--- config.mk ---
export PLATFORM = asap7
export DESIGN_NAME = mem_stage
export DESIGN_NICKNAME = d
export VERILOG_FILES = /design/src/rtl/mem_stage_pkg.sv /design/src/rtl/mem_byte_align.sv /design/src/rtl/mem_stage.sv
export SDC_FILE = /design/constraint.sdc
export NUM_CORES = 1
export LEC_CHECK = 0
export ABC_AREA = 1
export ABC_CLOCK_PERIOD_IN_PS = 360
export BUFFER_PORTS_ARGS = -buffer_cell BUFx2_ASAP7_75t_R
export CAP_MARGIN = 30
export CORE_ASPECT_RATIO = 1.4
export CORE_UTILIZATION = 45
export CORNER = TC
export DETAILED_ROUTE_END_ITERATION = 8
export GPL_TIMING_DRIVEN = 0
export PLACE_DENSITY = 0.88
export SLEW_MARGIN = 0
export SYNTH_ARGS = -nofsm -noshare
export SYNTH_HDL_FRONTEND = slang
export SYNTH_HIERARCHICAL = 1
export SYNTH_MINIMUM_KEEP_SIZE = 0
export SYNTH_SLANG_ARGS = --single-unit
export TNS_END_PERCENT = 30
--- constraint.sdc ---
# times in ps, capacitances in fF
create_clock -name clk -period 360 [get_ports clk]
set_input_delay 18 -clock clk [delete_from_list [all_inputs] [get_ports clk]]
set_output_delay 18 -clock clk [all_outputs]
set_load 5 [all_outputs]
--- src/rtl/mem_stage_pkg.sv ---
// Shared LC-3b types for the memory-access stage: word type, control-word
// bit positions and the access FSM encoding.
package lc3b_types;

  typedef logic [15:0] lc3b_word;

  localparam int CW_MEM_READ  = 0;
  localparam int CW_MEM_WRITE = 1;
  localparam int CW_BYTE      = 2;
  localparam int CW_INDIRECT  = 3;

  typedef enum logic [1:0] {
    S_IDLE,
    S_IND_RD,
    S_DATA_ACC,
    S_COMPLETE
  } mem_state_t;

  function automatic lc3b_word sext8(input logic [7:0] b);
    return {{8{b[7]}}, b};
  endfunction

endpackage

--- src/rtl/mem_byte_align.sv ---
// Byte-lane steering for data-memory accesses: lane enables, replicated store
// data and aligned, sign-extended load data.
module mem_byte_align
  import lc3b_types::*;
(
  input  logic     addr_lsb,
  input  logic     byte_op,
  input  lc3b_word sr_data,
  input  lc3b_word rdata,
  output logic [1:0] byte_enable,
  output lc3b_word wdata,
  output lc3b_word rdata_aligned
);

  always_comb begin
    // NOTE: every output gets a default first so no path can infer a latch.
    byte_enable   = 2'b11;
    wdata         = sr_data;
    rdata_aligned = rdata;
    if (byte_op) begin
      byte_enable   = addr_lsb ? 2'b10 : 2'b01;
      // The selected lane of the memory is written, so the byte goes on both lanes.
      wdata         = {sr_data[7:0], sr_data[7:0]};
      rdata_aligned = addr_lsb ? sext8(rdata[15:8]) : sext8(rdata[7:0]);
    end
  end

endmodule

--- src/rtl/mem_stage.sv ---
// LC-3b MEM stage: runs direct and indirect loads/stores over the data-memory
// handshake and stalls the upstream pipeline while an access is in flight.
module mem_stage
  import lc3b_types::*;
(
  input  logic       clk,
  input  logic       reset,
  input  logic       valid_in,
  input  lc3b_word   ir_in,
  input  lc3b_word   pc_in,
  input  lc3b_word   alu_in,
  input  lc3b_word   cw_in,
  input  lc3b_word   sr_data_in,
  output lc3b_word   mem_address,
  output logic       mem_read,
  output logic       mem_write,
  output logic [1:0] mem_byte_enable,
  output lc3b_word   mem_wdata,
  input  lc3b_word   mem_rdata,
  input  logic       mem_resp,
  output logic       stall,
  output logic       done,
  output lc3b_word   mem_data_out
);

  mem_state_t state_q, state_d;
  lc3b_word   ind_addr_q, ind_addr_d;
  lc3b_word   mem_data_out_q, mem_data_out_d;

  logic     is_rd, is_wr, is_ind, is_byte, mem_op;
  lc3b_word addr_raw;
  lc3b_word rdata_aligned;

  // ir_in and pc_in travel alongside in the pipeline but are not used here.
  logic unused_ok;
  assign unused_ok = ^{ir_in, pc_in, cw_in[15:4]};

  assign is_rd   = cw_in[CW_MEM_READ];
  assign is_wr   = cw_in[CW_MEM_WRITE];
  assign is_ind  = cw_in[CW_INDIRECT];
  assign is_byte = cw_in[CW_BYTE] & ~is_ind;
  assign mem_op  = valid_in & (is_rd | is_wr);

  // The pointer fetch always uses alu_in; the data phase uses the fetched pointer when indirect.
  assign addr_raw    = (state_q == S_DATA_ACC && is_ind) ? ind_addr_q : alu_in;
  assign mem_address = {addr_raw[15:1], 1'b0};

  mem_byte_align u_align (
    .addr_lsb      (addr_raw[0]),
    .byte_op       (is_byte && state_q != S_IND_RD),
    .sr_data       (sr_data_in),
    .rdata         (mem_rdata),
    .byte_enable   (mem_byte_enable),
    .wdata         (mem_wdata),
    .rdata_aligned (rdata_aligned)
  );

  always_comb begin
    state_d        = state_q;
    ind_addr_d     = ind_addr_q;
    mem_data_out_d = mem_data_out_q;
    mem_read       = 1'b0;
    mem_write      = 1'b0;
    stall          = 1'b0;
    done           = 1'b0;
    unique case (state_q)
      S_IDLE: begin
        if (mem_op) begin
          stall   = 1'b1;
          state_d = is_ind ? S_IND_RD : S_DATA_ACC;
        end else if (valid_in) begin
          done = 1'b1;
        end
      end
      S_IND_RD: begin
        stall    = 1'b1;
        mem_read = 1'b1;
        if (mem_resp) begin
          ind_addr_d = mem_rdata;
          state_d    = S_DATA_ACC;
        end
      end
      S_DATA_ACC: begin
        stall     = 1'b1;
        mem_read  = is_rd;
        mem_write = is_wr & ~is_rd;
        if (mem_resp) begin
          if (is_rd) mem_data_out_d = rdata_aligned;
          state_d = S_COMPLETE;
        end
      end
      S_COMPLETE: begin
        done    = 1'b1;
        state_d = S_IDLE;
      end
      default: state_d = S_IDLE;
    endcase
  end

  // NOTE: state registers use non-blocking assignments so every flop samples pre-edge values.
  always_ff @(posedge clk or posedge reset) begin
    if (reset) begin
      state_q        <= S_IDLE;
      ind_addr_q     <= '0;
      mem_data_out_q <= '0;
    end else begin
      state_q        <= state_d;
      ind_addr_q     <= ind_addr_d;
      mem_data_out_q <= mem_data_out_d;
    end
  end

  assign mem_data_out = mem_data_out_q;

endmodule

==> impl_metrics.json, run 1 <==
{
  "die_h_um": 13.4,
  "diodes": 0,
  "cp-end-kind": "output pin",
  "synth_comb_area_leader": "simple AND/OR/NAND/NOR gates",
  "core_um2": 89.1,
  "final_nets": 586,
  "worst_slew_pin_slew_ps": 61.2,
  "cellPowerDensity_mw_per_mm2": 15200,
  "portBuffers": 106,
  "drt_first_pass_iters": 3,
  "clockBufferDepth": 2,
  "multi_input_area_um2": 21.3,
  "startpoint": "state_q[0]",
  "route.vias.total": 3111,
  "pin_count": 154,
  "synth_top_cell_by_area": "DFFASRHQNx1",
  "ys_seq_area_share_pct": 31.1,
  "max_slew_margin_pct": 80.9,
  "ir_drop_uv": 4670,
  "floorplan.initialDensity_pct": 46.5,
  "grt_pass1_wl_um": 1420,
  "final_cell_mix": "BUFx2 (156), INVx1 (43), NAND2x1 (37)",
  "cp-start-kind": "register",
  "ys_seq_elements": 34,
  "p_leak_uw": 0.0409,
  "synth_top_area_share_pct": 31.1,
  "ys_async_sr_fraction_pct": 100,
  "maxSlewViolCount": 0,
  "grt_start_max_net_pins": 35,
  "ys_top_cells_by_area": "DFFASRHQNx1 (31%), AOI21x1 (9.0%), NOR2x2 (8.8%)",
  "fin_crit_ps": 351,
  "nFillCells": 456,
  "worstSetupPathType": "reg2out",
  "holdWs_ps": 1.42,
  "ant_nets": 0,
  "setup_tns_ps": 0,
  "area_growth_pct": 34.3,
  "synth_simple_gate_area_share_pct": 31.8,
  "synth-compound-area-share_pct": 19.1,
  "worstPathArrival_ps": 333,
  "routed_wl_um": 882,
  "synthXorXnorAreaFrac_pct": 0.387,
  "place_area_um2": 53.0,
  "wl_per_cell_um": 1.55,
  "dpl.hpwl_um": 751,
  "finalInstanceArea_um2": 55.7,
  "synthAdderAreaFrac_pct": 0,
  "place_congestion": 0.567,
  "status": "completed",
  "numCtsBuffers": 5,
  "place_ws_ps": 3.80,
  "grt_pass1_vias": 3122,
  "synthCells": 317,
  "rows": 41,
  "via_per_inst": 5.47,
  "fin_skew_ps": 3.73,
  "cts_root_buf": "BUFx4",
  "grt_setup_unrepaired": "no",
  "cts.sinks": 34,
  "cts_tree": "built",
  "critPathMaxFanout": 10,
  "fmax_mhz": 2850,
  "seq_area_um2": 12.9,
  "min_path_type": "in2async",
  "fp.dieArea_um2": 135,
  "layout-drive-gt1-share_pct": 47.6,
  "max_cap_violations": 0,
  "r2r-start": "state_q[1]",
  "ys.flop_type": "DFFASRHQNx1",
  "total_power_uw": 847,
  "postSynthAreaPerCell_um2": 0.131,
  "grt_usage_pct": 8.21,
  "layout_commonest_cell": "BUFx2",
  "overflow": 0,
  "drcViolationCount": 0,
  "worst_ep_required_time_ps": 342,
  "ys_types": 29,
  "fp.dieW_um": 10.1,
  "path_clk_slew_ps": 22,
  "netlist_area_um2": 41.4,
  "hold_violations": 0,
  "htree_levels": 2,
  "setup_viol": 0,
  "period_share_pct": 97.4,
  "yosys_warnings": 33,
  "clk_latency_ps": 55,
  "drt_iter0_drc": 37,
  "finalWorstSetupSlack_ps": 9.38
}
through the flow:
step / instances / util, %
global route: 569 / 62.5
detailed placement: 538 / 59.5
finish: 569 / 62.5
CTS: 564 / 61.8
floorplan: 350 / -
global placement: 538 / 59.5
sequential cells by signal (all words and copies together), names as in the netlist:
| register | cells |
|---|---|
| ind_addr_q | 16 |
| mem_data_out | 16 |
| state_q | 2 |
final timing paths:
path	to	slack (ps)	cells after the start
setup / recovery	mem_wdata[8]	9	8
hold / removal	mem_data_out[4]	1	4
setup reg to reg	mem_data_out[9]	21	12
hold reg to reg	ind_addr_q[15]	59	1
max in group asynchronous	state_q[1]	269	6
min in group clk	ind_addr_q[1]	3	4
metal layers:
| metal | share of wire (%) | routed length (µm) | vias up | track usage, % |
|---|---|---|---|---|
| M1 | - | - | 1273 | - |
| M2 | 29 | 254 | 1551 | 15.2 |
| M3 | 52 | 463 | 204 | 17.5 |
| M4 | 9.6 | 85 | 83 | 3.05 |
| M5 | 9.0 | 79 | 0 | 4.40 |
| M6 | 0 | 0 | 0 | 0 |
| M7 | 0 | 0 | - | 0 |
logic make-up (layout without fill, tap and decap cells):
kind of cell,count (synthesis),after routing
DFF,34,34
AOI/OAI and AO/OA,71,71
other,2,35
and+or+nand+nor,116,116
buffers and inverters,93,230
xor gates and xnor gates,1,1
what timing repair did:
item                                    in CTS  in global routing
gates resized for setup                      1                  0
hold buffers                                17                  2
hold endpoints to repair                    17                  5
pin swaps                                    1                  1
setup buffers                                1                  1
endpoints found under the setup margin      10                  4
final cells by class:
type / count / area share (%)
Timing Repair Buffer: 129 / 17.3
Inverter: 48 / 4.03
Multi-Input combinational cell: 188 / 38.2
Clock buffer: 7 / 1.18
Clock inverter: 1 / 0.131
Tie cell: 35 / 2.75
Buffer: 45 / 8.93
Sequential cell: 34 / 23.2
Tap cell: 82 / 4.30
critical path, cell delays in order, from the launching register on:
cell         delay [ps]
DFFASRHQNx1          60
BUFx6f               25
INVx4                12
NAND2x2              15
AND3x2               45
INVx2                25
BUFx8                35
AO21x1               26
BUFx2                28
where the power goes:
group	internal [µW]	switching [µW]	total [µW]
registers	196	35.6	231
clock network	31.6	36.9	68.5
logic	222	325	548
total	449	398	847
synth_stat cells, drive strengths merged (4+ instances only):
library cell	number
NAND2	40
AO21	12
BUF	45
AND2	10
AND3	4
AOI21	32
AND4	16
DFFASRHQN	34
NAND3	9
INV	48
NOR2	36
OAI21	26
Note: power is estimated with default switching activity, not from simulation.
==> run 2, diff against run 1 <==
--- a/config.mk
+++ b/config.mk
@@ -7,14 +7,14 @@
 export LEC_CHECK = 0
 export ABC_AREA = 1
 export ABC_CLOCK_PERIOD_IN_PS = 360
-export BUFFER_PORTS_ARGS = -buffer_cell BUFx2_ASAP7_75t_R
 export CAP_MARGIN = 30
 export CORE_ASPECT_RATIO = 1.4
 export CORE_UTILIZATION = 45
 export CORNER = TC
 export DETAILED_ROUTE_END_ITERATION = 8
+export DONT_BUFFER_PORTS = 1
 export GPL_TIMING_DRIVEN = 0
-export PLACE_DENSITY = 0.88
+export PLACE_DENSITY = 0.73
 export SLEW_MARGIN = 0
 export SYNTH_ARGS = -nofsm -noshare
 export SYNTH_HDL_FRONTEND = slang
==> impl_metrics.json, run 2 (synthesized netlist as in run 1, its figures left out) <==
{
  "portBuffers": 0,
  "ir_drop_uv": 4370,
  "p_int_uw": 433,
  "multi_input_area_um2": 21.3,
  "fmax_mhz": 2880,
  "nFillCells": 477,
  "p_seq_share_pct": 28.3,
  "clockBufferDepth": 2,
  "rows": 41,
  "wl_per_cell_um": 1.71,
  "p_leak_uw": 0.0371,
  "worst_ep_required_time_ps": 408,
  "worst_path_max_delay_cell": "DFFASRHQNx1",
  "p_sw_uw": 386,
  "floorplan.initialDensity_pct": 46.5,
  "grt_start_max_net_pins": 35,
  "period_share_pct": 96.5,
  "htree_levels": 2,
  "cp-end-kind": "register",
  "final_nets": 517,
  "route.vias.total": 2887,
  "fp.dieW_um": 10.1,
  "grt_setup_unrepaired": "no",
  "critPathMaxFanout": 10,
  "path_cells": "BUFx12f, INVx5, AND3x4, BUFx12f, BUFx12f, AOI21x1, NAND2x2, BUFx6f, NAND2x1, OAI21x1, INVx1, AND4x1, NOR2x2",
  "grt_pass1_vias": 2889,
  "max_slew_margin_pct": 80.1,
  "drt_iter0_drc": 13,
  "pwr-share-clk_pct": 8.4,
  "total_power_uw": 820,
  "cp_top_family": "simple AND/OR/NAND/NOR gates",
  "worstPathArrival_ps": 396,
  "diodes": 0,
  "hold_violations": 0,
  "swShare_pct": 47.1,
  "path_clk_slew_ps": 20,
  "drt_first_pass_iters": 2,
  "ant_nets": 0,
  "holdWs_ps": 4.41,
  "clk_latency_ps": 54,
  "crit_path_frequent_cell": "BUFx12f",
  "fin_skew_ps": 2.59,
  "cts_root_buf": "BUFx4",
  "cp_num_buf_inv": 6,
  "worstSetupPathType": "reg2reg",
  "seq_area_um2": 12.9,
  "layout-drive-gt1-share_pct": 38.7,
  "wl_m4_um": 87,
  "numCtsBuffers": 5,
  "die_h_um": 13.4,
  "fin_util_pct": 56.8,
  "overflow": 0,
  "combinationalPowerShare_pct": 63.2,
  "worst_slew_pin_slew_ps": 63.8,
  "fin_crit_ps": 347,
  "routed_wl_um": 854,
  "area_growth_pct": 22.2,
  "final_cell_mix": "BUFx2 (86), INVx1 (43), NAND2x1 (37)",
  "maxSlewViolCount": 0,
  "cts_tree": "built",
  "layout_commonest_cell": "BUFx2",
  "cts.sinks": 34,
  "cellPowerDensity_mw_per_mm2": 16200,
  "cp-start-kind": "register",
  "pin_count": 154,
  "via_per_inst": 5.80,
  "core_um2": 89.1,
  "status": "completed",
  "wl_m2_um": 250,
  "min_path_type": "in2reg",
  "grt_pass1_wl_um": 1370,
  "setup_viol": 0,
  "grt_usage_pct": 7.97,
  "fp.dieArea_um2": 135,
  "dpl.hpwl_um": 683,
  "max_cap_violations": 0,
  "crit_path_max_incr_delay_ps": 67,
  "place_congestion": 0.542,
  "dr_wl_m3_um": 434,
  "drcViolationCount": 0
}
-- run 2: cell count changes in the layout (fill, tap and decap cells not counted) --
cell / delta
BUFx6f: -1
BUFx2: -70
INVx3: -1
BUFx8: +1
BUFx3: -1
BUFx10: +1
-- run 2: per-layer routing --
| layer | up-vias | track usage (%) |
|---|---|---|
| M1 | 1133 | - |
| M2 | 1487 | 14.6 |
| M3 | 183 | 16.6 |
| M4 | 80 | 3.45 |
| M5 | 2 | 4.40 |
| M6 | 2 | 0 |
| M7 | - | 0 |
-- run 2: cell type report --
class	count	share of cell area [%]
buffer	45	9.82
inverter	48	4.44
tie	35	3.02
sequential	34	25.5
timing repair buffer	60	9.19
clock buffer	6	1.35
multi-input combinational	188	42.0
tap	82	4.72
-- run 2: path summary, 6_finish.rpt --
kind | to | cells past startpoint | start | slack [ps]
worst max-delay path | mem_data_out[5] | 13 | state_q[1] | 13
worst min-delay path | state_q[0] | 4 | cw_in[3] | 4
worst max register to register | mem_data_out[5] | 13 | state_q[1] | 13
worst min register to register | ind_addr_q[6] | 1 | ind_addr_q[6] | 59
max in group asynchronous | state_q[1] | 4 | reset | 329
min in group asynchronous | mem_data_out[2] | 4 | reset | 7
-- run 2: worst register-to-register path, stage by stage (launching register included) --
cell and delay [ps]:
DFFASRHQNx1 67, BUFx12f 26, INVx5 9, AND3x4 25
BUFx12f 19, BUFx12f 22, AOI21x1 28, NAND2x2 26
BUFx6f 33, NAND2x1 17, OAI21x1 12, INVx1 9
AND4x1 37, NOR2x2 12
-- run 2: power by group through the flow --
stage                     Clock [µW]  Combinational [µW]  Sequential [µW]
after detailed placement           0                 470              235
final                           69.2                 518              232
after global routing            72.5                 542              235
after floorplan                    0                 439              231
after CTS                       69.5                 517              232
after global placement             0                 465              235
-- run 2: what timing repair did --
| item | in CTS | in global routing |
|---|---|---|
| setup buffers | 1 | 0 |
| resized for setup | 0 | 1 |
| endpoints found under the setup margin | 2 | 10 |
| pin swaps | 0 | 1 |
| cloned | 0 | 1 |
| endpoints found under the hold margin | 18 | 35 |
| hold buffers | 52 | 4 |
-- run 2: through the flow --
stage	worst slack, ps	instances	TNS [ps]	instance area [µm²]
after floorplan	16.5	350	0	42.9
after global placement	-0.813	432	-0.813	45.3
after detailed placement	-2.44	432	-3.41	45.3
after CTS	5.39	491	0	49.8
after global routing	1.52	498	0	50.6
final	12.8	498	0	50.6
==> run 3, diff against run 2 <==
--- a/config.mk
+++ b/config.mk
@@ -15,6 +15,7 @@
 export DONT_BUFFER_PORTS = 1
 export GPL_TIMING_DRIVEN = 0
 export PLACE_DENSITY = 0.73
+export RECOVER_POWER = 50
 export SLEW_MARGIN = 0
 export SYNTH_ARGS = -nofsm -noshare
 export SYNTH_HDL_FRONTEND = slang
==> impl_metrics.json, run 3 (synthesized netlist as in run 1, its figures left out) <==
{
  "status": "finished, violations left",
  "violations": "hold timing",
  "p_leak_uw": 0.0366,
  "grt_usage_pct": 7.97,
  "fin_util_pct": 56.5,
  "setup_viol": 0,
  "area_growth_pct": 21.5,
  "final_cells": 498,
  "place_area_um2": 45.3,
  "cts_root_buf": "BUFx4",
  "core_um2": 89.1,
  "overflow": 0,
  "place_congestion": 0.542,
  "via_per_inst": 5.83,
  "diodes": 0,
  "cp-end-kind": "register",
  "layout_commonest_cell": "BUFx2",
  "final_nets": 517,
  "htree_levels": 2,
  "grt_pass1_vias": 2889,
  "wl_m2_um": 249,
  "final_cell_mix": "BUFx2 (88), INVx1 (43), NAND2x1 (37)",
  "cellPowerDensity_mw_per_mm2": 16300,
  "holdWs_ps": -0.125,
  "cp-start-kind": "register",
  "worstSetupPathType": "reg2reg",
  "drt_iter0_drc": 14,
  "drcViolationCount": 0,
  "numCtsBuffers": 5,
  "dp_cells": 432,
  "clk_latency_ps": 54,
  "wl_m4_um": 88,
  "max_slew_margin_pct": 76.9,
  "min_path_type": "in2async",
  "fp.dieW_um": 10.1,
  "worst_ep_required_time_ps": 408,
  "finalInstanceArea_um2": 50.4,
  "hold_violations": 1,
  "place_ws_ps": -2.44,
  "worstPathArrival_ps": 396,
  "floorplan.initialDensity_pct": 46.5,
  "fp.dieArea_um2": 135,
  "nFillCells": 479,
  "rows": 41,
  "maxSlewViolCount": 0,
  "finalWorstSetupSlack_ps": 12.6,
  "fin_crit_ps": 347,
  "dpl.hpwl_um": 683,
  "portBuffers": 0,
  "layout-drive-gt1-share_pct": 38.7,
  "max_cap_violations": 0,
  "ant_nets": 0,
  "drt_first_pass_iters": 2,
  "route.vias.total": 2902,
  "critPathMaxFanout": 10,
  "worst_slew_pin_slew_ps": 74.0,
  "period_share_pct": 96.5,
  "routed_wl_um": 855,
  "clockBufferDepth": 2,
  "grt_pass1_wl_um": 1370,
  "fin_skew_ps": 2.64,
  "pin_count": 154,
  "cts.sinks": 34,
  "dr_wl_m3_um": 435,
  "grt_start_max_net_pins": 35,
  "wl_per_cell_um": 1.72,
  "die_h_um": 13.4,
  "grt_setup_unrepaired": "no",
  "path_clk_slew_ps": 20,
  "cts_tree": "built",
  "fmax_mhz": 2880,
  "ir_drop_uv": 4350
}
run 3: cell types whose count changed in the layout (fill, tap and decap cells not counted):
cell,change
BUFx2,+2
BUFx10,-2
run 3: metal layers:
metal	share of wire (%)	track usage (%)
M2	29	14.6
M3	51	16.6
M4	10	3.45
M5	9.6	4.40
M6	0	0
M7	0	0
run 3: worst paths after layout:
| check | start | to | slack (ps) | depth (start not counted) |
|---|---|---|---|---|
| min | reset | mem_data_out[2] | -0.1 | 4 |
| min reg2reg | ind_addr_q[6] | ind_addr_q[6] | 59 | 1 |
| max | state_q[1] | mem_data_out[5] | 13 | 13 |
| max reg2reg | state_q[1] | mem_data_out[5] | 13 | 13 |
| max in group asynchronous | reset | ind_addr_q[15] | 320 | 4 |
| min in group clk | cw_in[3] | state_q[0] | 4 | 4 |
run 3: worst max-delay path: stages, from the launching register on:
cell and delay, ps:
DFFASRHQNx1 67, BUFx12f 26, INVx5 8, AND3x4 24
BUFx12f 19, BUFx12f 21, AOI21x1 27, NAND2x2 26
BUFx6f 32, NAND2x1 16, OAI21x1 12, INVx1 9
AND4x1 37, NOR2x2 11
run 3: final cells by class:
type	instances	area [µm²]	share of cell area, %
multi-input cells	188	21.3	42.2
flip-flops and latches	34	12.9	25.6
inverters	48	2.25	4.46
clock buffers	6	0.685	1.36
plain buffers	45	4.97	9.87
repair buffers	60	4.39	8.71
tie cells	35	1.53	3.04
well taps	82	2.39	4.75
run 3: power by group:
| part | switching, µW | internal [µW] | total (µW) | leakage, µW |
|---|---|---|---|---|
| Combinational | 315 | 202 | 517 | 0.0297 |
| Sequential | 36.1 | 196 | 232 | 0.00609 |
| Clock | 34.6 | 34.4 | 69.0 | 0.000836 |
| Total | 386 | 432 | 818 | 0.0366 |
run 3: timing repair:
action | in CTS | in global routing
hold endpoints to repair | 18 | 35
hold buffers | 52 | 4
gates cloned | 0 | 1
pin swaps | 0 | 1
setup buffers | 1 | 0
gates resized for setup | 0 | 1
setup endpoints to repair | 2 | 10
run 3: through the flow:
step                      power [µW]  setup TNS [ps]
after floorplan                  671               0
after global placement           700          -0.813
after detailed placement         705           -3.41
after CTS                        819               0
after global routing             849               0
final                            818               0
